--- src/rtl/cpu_defs_pkg.sv ---
// Shared fetch-stage definitions: boot address, bubble word, state encoding, instruction width.
package cpu_defs;

    localparam int INST_W = 32;

    localparam logic [INST_W-1:0] DEF_RESET_PC  = 32'h0000_0000;
    localparam logic [INST_W-1:0] DEF_NOP_WORD  = 32'h0000_0000;

    typedef enum logic {
        FETCH_BOOT = 1'b0,
        FETCH_RUN  = 1'b1
    } fetch_state_t;

endpackage

--- src/rtl/pc_next_sel.sv ---
// Next-PC priority mux: redirect, then pending redirect, then sequential pc+4.
// Purely combinational; redirect targets are word-aligned and misalignment is flagged.
module pc_next_sel
    import cpu_defs::*;
(
    input  logic [INST_W-1:0] pc,
    input  logic              br_valid,
    input  logic [INST_W-1:0] br_target,
    input  logic              pend_valid,
    input  logic [INST_W-1:0] pend_target,
    output logic [INST_W-1:0] next_pc,
    output logic [INST_W-1:0] tgt_aligned,
    output logic              misaligned
);

    always_comb begin
        tgt_aligned = {br_target[INST_W-1:2], 2'b00};
        misaligned  = br_valid && (br_target[1:0] != 2'b00);
        next_pc     = pc + 32'd4;
        if (br_valid) begin
            next_pc = tgt_aligned;
        end else if (pend_valid) begin
            next_pc = pend_target;
        end
    end

endmodule

--- src/rtl/inst_fetch.sv ---
// Instruction fetch: owns the PC, drives the combinational imem port, fills IF/ID one edge later.
// Stall freezes PC and IF/ID (redirects are parked); flush overrides stall and inserts a bubble.
module inst_fetch
    import cpu_defs::*;
#(
    parameter logic [INST_W-1:0] RESET_PC = DEF_RESET_PC,
    parameter logic [INST_W-1:0] NOP_WORD = DEF_NOP_WORD
) (
    input  logic              clk,
    input  logic              rst_n,
    input  logic              stall,
    input  logic              flush,
    input  logic              br_valid,
    input  logic [INST_W-1:0] br_target,
    output logic              ce,
    output logic [INST_W-1:0] addr,
    input  logic [INST_W-1:0] data,
    output logic [INST_W-1:0] if_pc,
    output logic [INST_W-1:0] if_inst,
    output logic              if_valid,
    output logic              adel_err
);

    fetch_state_t      state_q, state_d;
    logic [INST_W-1:0] pc_q;
    logic              pend_valid_q;
    logic [INST_W-1:0] pend_target_q;
    logic [INST_W-1:0] next_pc;
    logic [INST_W-1:0] tgt_aligned;
    logic              misaligned;
    logic              advance;

    pc_next_sel u_pc_next_sel (
        .pc          (pc_q),
        .br_valid    (br_valid),
        .br_target   (br_target),
        .pend_valid  (pend_valid_q),
        .pend_target (pend_target_q),
        .next_pc     (next_pc),
        .tgt_aligned (tgt_aligned),
        .misaligned  (misaligned)
    );

    always_ff @(posedge clk or negedge rst_n) begin
        if (!rst_n) begin
            state_q <= FETCH_BOOT;
        end else begin
            state_q <= state_d;
        end
    end

    always_comb begin
        state_d = state_q;
        ce      = 1'b0;
        case (state_q)
            FETCH_BOOT: state_d = FETCH_RUN;
            FETCH_RUN:  ce      = 1'b1;
            default:    state_d = FETCH_BOOT;
        endcase
    end

    // Flush wins over stall: the pipe must keep moving to reach the exception vector.
    assign advance = (state_q == FETCH_RUN) && (flush || !stall);
    assign addr    = pc_q;

    always_ff @(posedge clk or negedge rst_n) begin
        if (!rst_n) begin
            pc_q          <= RESET_PC;
            pend_valid_q  <= 1'b0;
            pend_target_q <= '0;
            if_pc         <= '0;
            if_inst       <= NOP_WORD;
            if_valid      <= 1'b0;
            adel_err      <= 1'b0;
        end else begin
            if (misaligned) begin
                adel_err <= 1'b1;
            end
            if (advance) begin
                // A live redirect supersedes any parked one, so the park slot always empties here.
                pc_q         <= next_pc;
                pend_valid_q <= 1'b0;
                if_pc        <= pc_q;
                if (flush) begin
                    if_inst  <= NOP_WORD;
                    if_valid <= 1'b0;
                end else begin
                    if_inst  <= data;
                    if_valid <= 1'b1;
                end
            end else if (br_valid) begin
                pend_target_q <= tgt_aligned;
                pend_valid_q  <= 1'b1;
            end
        end
    end

endmodule

--- config.mk ---
export PLATFORM = ihp-sg13g2
export DESIGN_NAME = inst_fetch
export DESIGN_NICKNAME = d
export VERILOG_FILES = /design/src/rtl/cpu_defs_pkg.sv /design/src/rtl/pc_next_sel.sv /design/src/rtl/inst_fetch.sv
export SDC_FILE = /design/constraint.sdc
export NUM_CORES = 1
export LEC_CHECK = 0
export BUFFER_PORTS_ARGS = -buffer_cell sg13g2_buf_2
export CORE_MARGIN = 24
export CORE_UTILIZATION = 45
export CTS_CLUSTER_SIZE = 5
export DETAILED_ROUTE_END_ITERATION = 16
export GPL_ROUTABILITY_DRIVEN = 1
export PLACE_DENSITY = 0.7
export SLEW_MARGIN = 10
export SYNTH_ARGS = -nofsm -noshare
export SYNTH_HDL_FRONTEND = slang
export SYNTH_SLANG_ARGS = --single-unit
export TNS_END_PERCENT = 1
--- constraint.sdc ---
create_clock -name clk -period 1.75 [get_ports clk]
set_input_delay 0.35 -clock clk [delete_from_list [all_inputs] [get_ports clk]]
set_output_delay 0.35 -clock clk [all_outputs]
set_load 0.02 [all_outputs]
After elaboration in Yosys (flattened, before gate mapping)
Cells that the tools add are included.
- $add $sub $neg: 1
- mux-type cells: 7
- bitwise operators: 1
- reductions and logical operators: 7
- operators by type and width (operator ; number):
    32-bit 2-to-1 mux ; 3
    32-bit by 3-bit adder with 32-bit output, second input constant ; 1
    1-bit 2-to-1 mux ; 4
    2-bit nonzero test ; 2
    1-bit logical AND ; 2
    2-bit AND reduction ; 1
    1-bit logical NOT ; 1
    1-bit logical OR ; 1
    1-bit inverter ; 1
- input bits: 69
- output and inout port bits: 99
- logic and storage cells: 24
- register bits after elaboration: 130

Longest topological paths before layout
Gate-level depths: netlist of run 1.
- word-level depth: 5
- mapped depth: 8
- depth with buffers taken out: 5

Hierarchy
Synthesis of run 1 repeated with hierarchy kept, for this count alone.
- cell total of the unflattened synthesis: 646
- area total of the unflattened synthesis: 12345.1 µm²
- by module, submodules not included (module ; cells each ; area each (µm²) ; instances ; sequential area each (µm²)):
    inst_fetch ; 364 ; 9633.2 ; 1 ; 6466.5
    pc_next_sel ; 282 ; 2711.9 ; 1 ; 0.0

Worst setup path after synthesis of run 1
Ideal clock, no wire load.
- path type: register -> register
- start: register pc_q[2], in the netlist addr[2]
- end: register pc_q[31], in the netlist addr[31]
- cell stages (with the launch flop): 8
- slack: 0.428 ns
- period minus slack after synthesis: 1.322 ns
- data arrival time: 1.205 ns
- data required time: 1.632 ns
- cells stage by stage: dfrbpq_1 -> buf_16 -> nand3_1 -> or4_1 -> buf_4 -> nor4_2 -> nand3_1 -> mux2_1
- longest elaborated chain between the ends: 3
- RTL lines (element ; RTL line ; text):
    start: declaration ; inst_fetch.sv:25 ; logic [INST_W-1:0] pc_q;
    start signal: assignment ; inst_fetch.sv:81 ; pc_q <= next_pc;
    32-bit by 3-bit adder with 32-bit output ; pc_next_sel.sv:19 ; next_pc = pc + 32'd4;
    32-bit 2-to-1 mux ; pc_next_sel.sv:22 ; end else if (pend_valid) begin
    32-bit 2-to-1 mux ; pc_next_sel.sv:20 ; if (br_valid) begin
Every way passes these cells.
A chain may end at the register's enable or synchronous reset.

Final worst setup path of run 1
- start: register pc_q[3], in the netlist addr[3]
- end: register pc_q[31], in the netlist addr[31]
Same word-level chain as after synthesis.

==> impl_results.md, run 1 <==
- Run status: finished, violations left
- Failing checks: max-fanout violations
- GR Overflow Total: 0
- Fin crit share: 87.0%
- Setup violators final: 0
- Count of cell types in the netlist: 33
- # diodes: 0
- Critical-path cell list: nand3_1 -> or4_1 -> nor4_2 -> nand3_1 -> mux2_1
- Number of global-route vias before repair: 5751
- Yosys warning total: 1
- HPWL Detailed: 20.9 mm
- Final Wtd Congestion: 0.589
- Tmin final: 1.52 ns
- Crit path kind: reg -> reg
- Clk slew on worst S/H paths: 0.02 ns
- CTS Hold Bufs: 0
- CTS root buffer: buf_8
- Initial antenna violation count: 0
- Clock Skew: 0.00474 ns
- CP endpoint: addr[31]
- Largest net degree at the start of global routing: 17
- Dpl cells: 810
- Post-synthesis sequential area ratio: 54.9%
- Die extent in y: 206 um
- Synthesis-to-layout area growth: 28.0%
- Final wirelength: 26.4 mm
- Number of remaining DRC errors: 0
- Largest area contributor in the netlist: dfrbpq_1
- FF+latch count, synth: 126
- Post-Syn Instances: 612
- Htree depth: 5
- DRT Pass-1 Iters: 4
- Post-CTS sizing: 0
- Setup_tns: 0 ns
- Die width: 206 um
- Crit path from: addr[3]
- # rows: 41
- First-pass GRT wire length: 40.1 mm
- Worst Hold Class: in -> reg
- Fin cells: 861
- # clock sinks: 126
- Share of layout cells above drive strength 1: 26.0%
- Reg2reg start: addr[3]
- CP Capture Type: flip-flop
- Routed WL per cell: 30.7 um
- Hold WS: 0.160 ns
- Final hold vios: 0
- Vias per cell: 6.27
- All-Layer GR Usage: 8.31%
- RSZ-0062 raised after global routing: false
- Tap Cells: 0
- Pins over their fanout limit: 1
- Pwr dens: 683 nW/um2
- CTS tree: built
- Top cells by area, synth: dfrbpq_1, mux2_1, o21ai_1
- Max FO, Critical Path: 8
- Post-CTS Setup Inserts: 0
- Critical Path Start Type: flip-flop
- Mean Syn Cell Area: 18.4 um2
- Post-synth top area share: 54.9%
- CP arrival: 1.77 ns
- Most frequent CP cell: nand3_1
- Total number of vias: 5402
- CP required: 2.00 ns
- CTS max path bufs: 3
- Crit-path max cell delay: 0.37 ns
- Slew Viols, Final: 0
- Fmax: 657 MHz
- Slowest-stage cell, CP: or4_1
- Tightest Pin Transition: 0.260 ns
- Initial drt markers: 257
- Max rail drop VDD: 10700 uV
- R2r setup slk: 0.23 ns
- DRT antenna net count: 0
- Initial Util: 45.9%
- Worst rel slew slack: 89.6%
- # IOs: 168
- CTS buffer count: 49
- FF-to-FF End: addr[31]
- Synthesized area: 11200 um2
- Clock Latency Late Sink: 0.37 ns
- Leakage power: 736 nW
- Die area: 42400 um2
- Area of the core: 24500 um2
- Max Cap Viol: 0
- Final #Nets: 930
- Core Util, Final: 58.8%
- # port buffers: 163
- Worst r2r path cells: 5
-- how the worst min path moves through the flow --
stage	end	cells past startpoint	slack (ns)	startpoint
after floorplan	pend_target_q[31]	1	0.30	pend_target_q[31]
after global placement	if_valid	2	0.27	if_valid
after detailed placement	if_inst[28]	2	0.28	if_inst[28]
after CTS	if_inst[22]	3	0.14	data[22]
after global routing	if_inst[22]	3	0.14	data[22]
final	if_inst[22]	3	0.16	data[22]
-- registers in the layout, summed over array words and instances (netlist names) --
register / cells
if_valid: 1
addr: 30
pend_valid_q: 1
state_q: 1
if_pc: 30
pend_target_q: 30
adel_err: 1
if_inst: 32
-- power by group --
| part | total [mW] | switching (mW) | internal, mW |
|---|---|---|---|
| combinational | 1.29 | 0.728 | 0.561 |
| sequential | 4.76 | 0.258 | 4.50 |
| clock | 3.78 | 1.07 | 2.71 |
-- placed cells by master, fill, tap and decap left out, drive strengths merged, types with 7 or more instances in the layout --
| master | n |
|---|---|
| buf | 307 |
| dfrbpq | 126 |
| o21ai | 72 |
| mux2 | 58 |
| nand2 | 57 |
| nand2b | 39 |
| a22oi | 27 |
| nor2 | 26 |
| nand3 | 21 |
| a21oi | 20 |
| nand4 | 14 |
| and2 | 13 |
| inv | 11 |
| a21o | 10 |
| a221oi | 9 |
| and4 | 8 |
| nor3 | 8 |
| and3 | 7 |
| nor4 | 7 |
-- worst max-delay path, delay by kind of cell, from the launching register on --
family	cells	cell delay (ns)
flops	1	0.26
simple gates	4	0.99
mux	1	0.16
-- Yosys cell counts --
master      n
dfrbpq_1  126
o21ai_1    72
mux2_1     57
nand2_1    57
nand2b_1   39
buf_1      30
buf_2      29
a22oi_1    27
nor2_1     26
nand3_1    21
a21oi_1    20
nand4_1    14
and2_1     13
a21o_1     10
a221oi_1    9
inv_1       9
and4_1      8
nor3_1      8
and3_1      7
nor2b_1     6
nor4_1      6
or4_1       4
nand3b_1    3
buf_8       2
buf_16      1
buf_4       1
mux2_2      1
nor4_2      1
or2_1       1
or3_1       1
or4_2       1
tiehi       1
tielo       1
-- layout make-up --
class | instances | area [um2]
clock buffer | 49 | 1500
timing repair buffer | 258 | 2200
sequential | 126 | 6170
tie | 5 | 36.3
multi-input combinational | 412 | 4410
clock inverter | 2 | 10.9
fill | 1291 | 10100
inverter | 9 | 49.0
-- through the flow --
step / total power [mW] / area (um2) / setup slack [ns]
after floorplan: 5.48 / 11300 / 0.428
after global placement: 6.04 / 12900 / 0.266
after detailed placement: 6.08 / 12900 / 0.176
after CTS: 9.88 / 14400 / 0.243
after global routing: 10.2 / 14400 / 0.101
final: 9.83 / 14400 / 0.228
-- per-layer routing --
layer	GRT usage (%)	wire length, um
Metal5	0	0
Metal4	0.0837	478
Metal3	14.5	13000
Metal2	19.1	12900
-- kinds of logic after synthesis --
logic type / Yosys count / synth area share, %
AOI/OAI and AO/OA: 138 / 12.3
DFF: 126 / 54.9
and+or+nand+nor: 216 / 17.5
other: 2 / 0.129
muxes: 58 / 9.38
buffers and inverters: 72 / 5.67
No activity file was read; power rests on OpenSTA's default activity.
==> run 2, diff against run 1 <==
CELL_PAD_IN_SITES_DETAIL_PLACEMENT = 0   (was default)
CELL_PAD_IN_SITES_GLOBAL_PLACEMENT = 1   (was default)
CORE_UTILIZATION = 43   (was 45)
PLACE_DENSITY = default   (was 0.7)
PLACE_DENSITY_LB_ADDON = 0.1   (was default)
==> run 2 against run 1 <==
Net effect:
- the flow still finishes with violations (max-fanout violations)
- sequential cell count unchanged
- fmax hardly changed
- via count decreased by 0.33%
- non-clock buffer count grew 1
- global-route usage fell by 0.31 points
- worst setup slack gained 0.00062 ns
- cell area is essentially flat
- largest cell class unchanged
- clock power is essentially flat
- sequential power about the same
==> impl_results.md, run 2 (synthesized netlist as in run 1, its figures left out) <==
- Seq pwr share: 48.4% (about the same)
- Crit path kind: reg -> reg (unchanged)
- # IOs: 168 (unchanged)
- Max Cap Viol: 0 (unchanged)
- Worst r2r path cells: 5 (unchanged)
- DR WL Metal3: 13.0 mm (about the same)
- FILL cells: 1395 (was 1291)
- Post-CTS Setup Inserts: 0 (unchanged)
- RSZ-0062 raised after global routing: false (unchanged)
- Die area: 43900 um2 (was 42400 um2)
- Logic pwr share: 13.1% (about the same)
- CTS Hold Bufs: 0 (unchanged)
- First-pass GRT wire length: 40.3 mm (was 40.1 mm)
- Post-CTS sizing: 0 (unchanged)
- CTS max path bufs: 3 (unchanged)
- Final Wtd Congestion: 0.553 (was 0.589)
- Failing checks: max-fanout violations (unchanged)
- Setup violators final: 0 (unchanged)
- Most frequent CP cell: nand3_1 (unchanged)
- CP required: 2.00 ns (about the same)
- Worst Hold Class: in -> reg (unchanged)
- Most frequent cells in the layout: buf_2, dfrbpq_1, buf_1 (unchanged)
- Clock Latency Late Sink: 0.37 ns (about the same)
- HPWL Detailed: 20.9 mm (about the same)
- Initial antenna violation count: 0 (unchanged)
- # clock sinks: 126 (unchanged)
- Initial drt markers: 258 (was 257)
- Largest register FFs: 32 (unchanged)
- Clk slew on worst S/H paths: 0.02 ns (about the same)
- Area of the core: 25600 um2 (was 24500 um2)
- Slew Viols, Final: 0 (unchanged)
- Pwr dens: 683 nW/um2 (about the same)
- Reg2reg start: addr[3] (unchanged)
- Initial Util: 43.9% (was 45.9%)
- Vias per cell: 6.25 (was 6.27)
- Htree depth: 5 (unchanged)
- Final wirelength: 26.6 mm (was 26.4 mm)
- Max FO, Critical Path: 8 (unchanged)
- Final hold vios: 0 (unchanged)
- Critical-path cell list: nand3_1 -> or4_1 -> nor4_2 -> nand3_1 -> mux2_1 (unchanged)
- Max rail drop VDD: 5260 uV (was 10700 uV)
- Share of layout cells above drive strength 1: 25.9% (was 26.0%)
- Tightest Pin Transition: 0.296 ns (was 0.260 ns)
- Register area: 6170 um2 (unchanged)
- Die width: 210 um (was 206 um)
- DRT antenna net count: 0 (unchanged)
- Net Switching: 2.05 mW (was 2.06 mW)
- Routed WL per cell: 30.9 um (was 30.7 um)
- Dpl cells: 811 (was 810)
- Fmax: 657 MHz (about the same)
- Number of remaining DRC errors: 0 (unchanged)
- # port buffers: 163 (unchanged)
- Slowest-stage cell, CP: or4_1 (unchanged)
- Tmin final: 1.52 ns (about the same)
- # diodes: 0 (unchanged)
- Run status: finished, violations left (unchanged)
- CP arrival: 1.77 ns (about the same)
- Crit-path max cell delay: 0.36 ns (was 0.37 ns)
- Commonest non-fill, non-tap cell in the layout: buf_2 (unchanged)
- Synthesis-to-layout area growth: 27.9% (was 28.0%)
- Crit path from: addr[3] (unchanged)
- Final #Nets: 931 (was 930)
- Clock Skew: 0.00635 ns (was 0.00474 ns)
- Metal2 WL: 13.2 mm (was 12.9 mm)
- CTS tree: built (unchanged)
- DRT Pass-1 Iters: 4 (unchanged)
- Internal: 7.77 mW (about the same)
- R2r setup slk: 0.23 ns (about the same)
- GR Overflow Total: 0 (unchanged)
- Multi-input logic area: 4410 um2 (unchanged)
- Worst rel slew slack: 88.2% (was 89.6%)
- FF-to-FF End: addr[31] (unchanged)
- Setup_tns: 0 ns (unchanged)
- All-Layer GR Usage: 8.01% (was 8.31%)
- Tap Cells: 0 (unchanged)
- CP Capture Type: flip-flop (unchanged)
- Fin cells: 862 (was 861)
- Die extent in y: 210 um (was 206 um)
- Pins over their fanout limit: 1 (unchanged)
- Fin crit share: 86.9% (was 87.0%)
- Clock network fraction of total power: 38.5% (about the same)
- Number of global-route vias before repair: 5734 (was 5751)
- Largest net degree at the start of global routing: 17 (unchanged)
- Total power: 9.82 mW (was 9.83 mW)
- CTS buffer count: 49 (unchanged)
- Total number of vias: 5384 (was 5402)
- Biggest register: if_inst (unchanged)
- CP endpoint: addr[31] (unchanged)
- CTS root buffer: buf_8 (unchanged)
- Metal4 routed WL: 363 um (was 478 um)
- Critical Path Start Type: flip-flop (unchanged)
- Leakage power: 805 nW (was 736 nW)
- Sw Ratio: 20.9% (was 21.0%)
- # rows: 42 (was 41)
[run 2: how the worst min path moves through the flow]
stage | startpoint | to | slack [ns] | cells past startpoint
after global placement | if_inst[5] | if_inst[5] | 0.27 | 2
after CTS | data[10] | if_inst[10] | 0.14 | 3
after global routing | data[7] | if_inst[7] | 0.14 | 3
after detailed placement | adel_err | adel_err | 0.28 | 1
after floorplan | pend_target_q[31] | pend_target_q[31] | 0.30 | 1
final | data[10] | if_inst[10] | 0.16 | 3
[run 2: cell type report]
type / count / area share, %
sequential: 126 / 42.9
tie: 5 / 0.252
timing repair buffer: 259 / 15.2
clock buffer: 49 / 10.5
inverter: 9 / 0.341
clock inverter: 2 / 0.0757
multi-input combinational: 412 / 30.7
[run 2: power groups by stage]
| stage | combinational, mW | sequential [mW] | clock (mW) |
|---|---|---|---|
| after floorplan | 0.560 | 4.92 | 0 |
| after global placement | 1.28 | 4.77 | 0 |
| after detailed placement | 1.31 | 4.78 | 0 |
| after CTS | 1.31 | 4.76 | 3.82 |
| after global routing | 1.41 | 4.80 | 3.97 |
| final | 1.29 | 4.75 | 3.78 |
[run 2: worst max-delay path: cells and delay by family (launching register included)]
family | cells | cell delay [ns]
simple gates | 4 | 0.96
flops | 1 | 0.28
mux | 1 | 0.16
[run 2: metrics by stage]
stage / instance area, um2 / hold slack (ns) / util, % / setup slack, ns
2_1_floorplan: 11300 / 0.298 / - / 0.428
3_3_place_gp: 12900 / 0.270 / 50.2 / 0.274
3_5_place_dp: 12900 / 0.276 / 50.2 / 0.226
4_1_cts: 14400 / 0.143 / 56.1 / 0.235
5_1_grt: 14400 / 0.137 / 56.1 / 0.0989
6_report: 14400 / 0.159 / 56.1 / 0.229
[run 2: layer usage]
layer	vias up	global-route usage, %	part of all wire [%]
Metal5	-	0	0.13
Metal4	4	0	1.4
Metal3	87	14.0	49
Metal2	2527	18.4	49
Metal1	2766	-	-
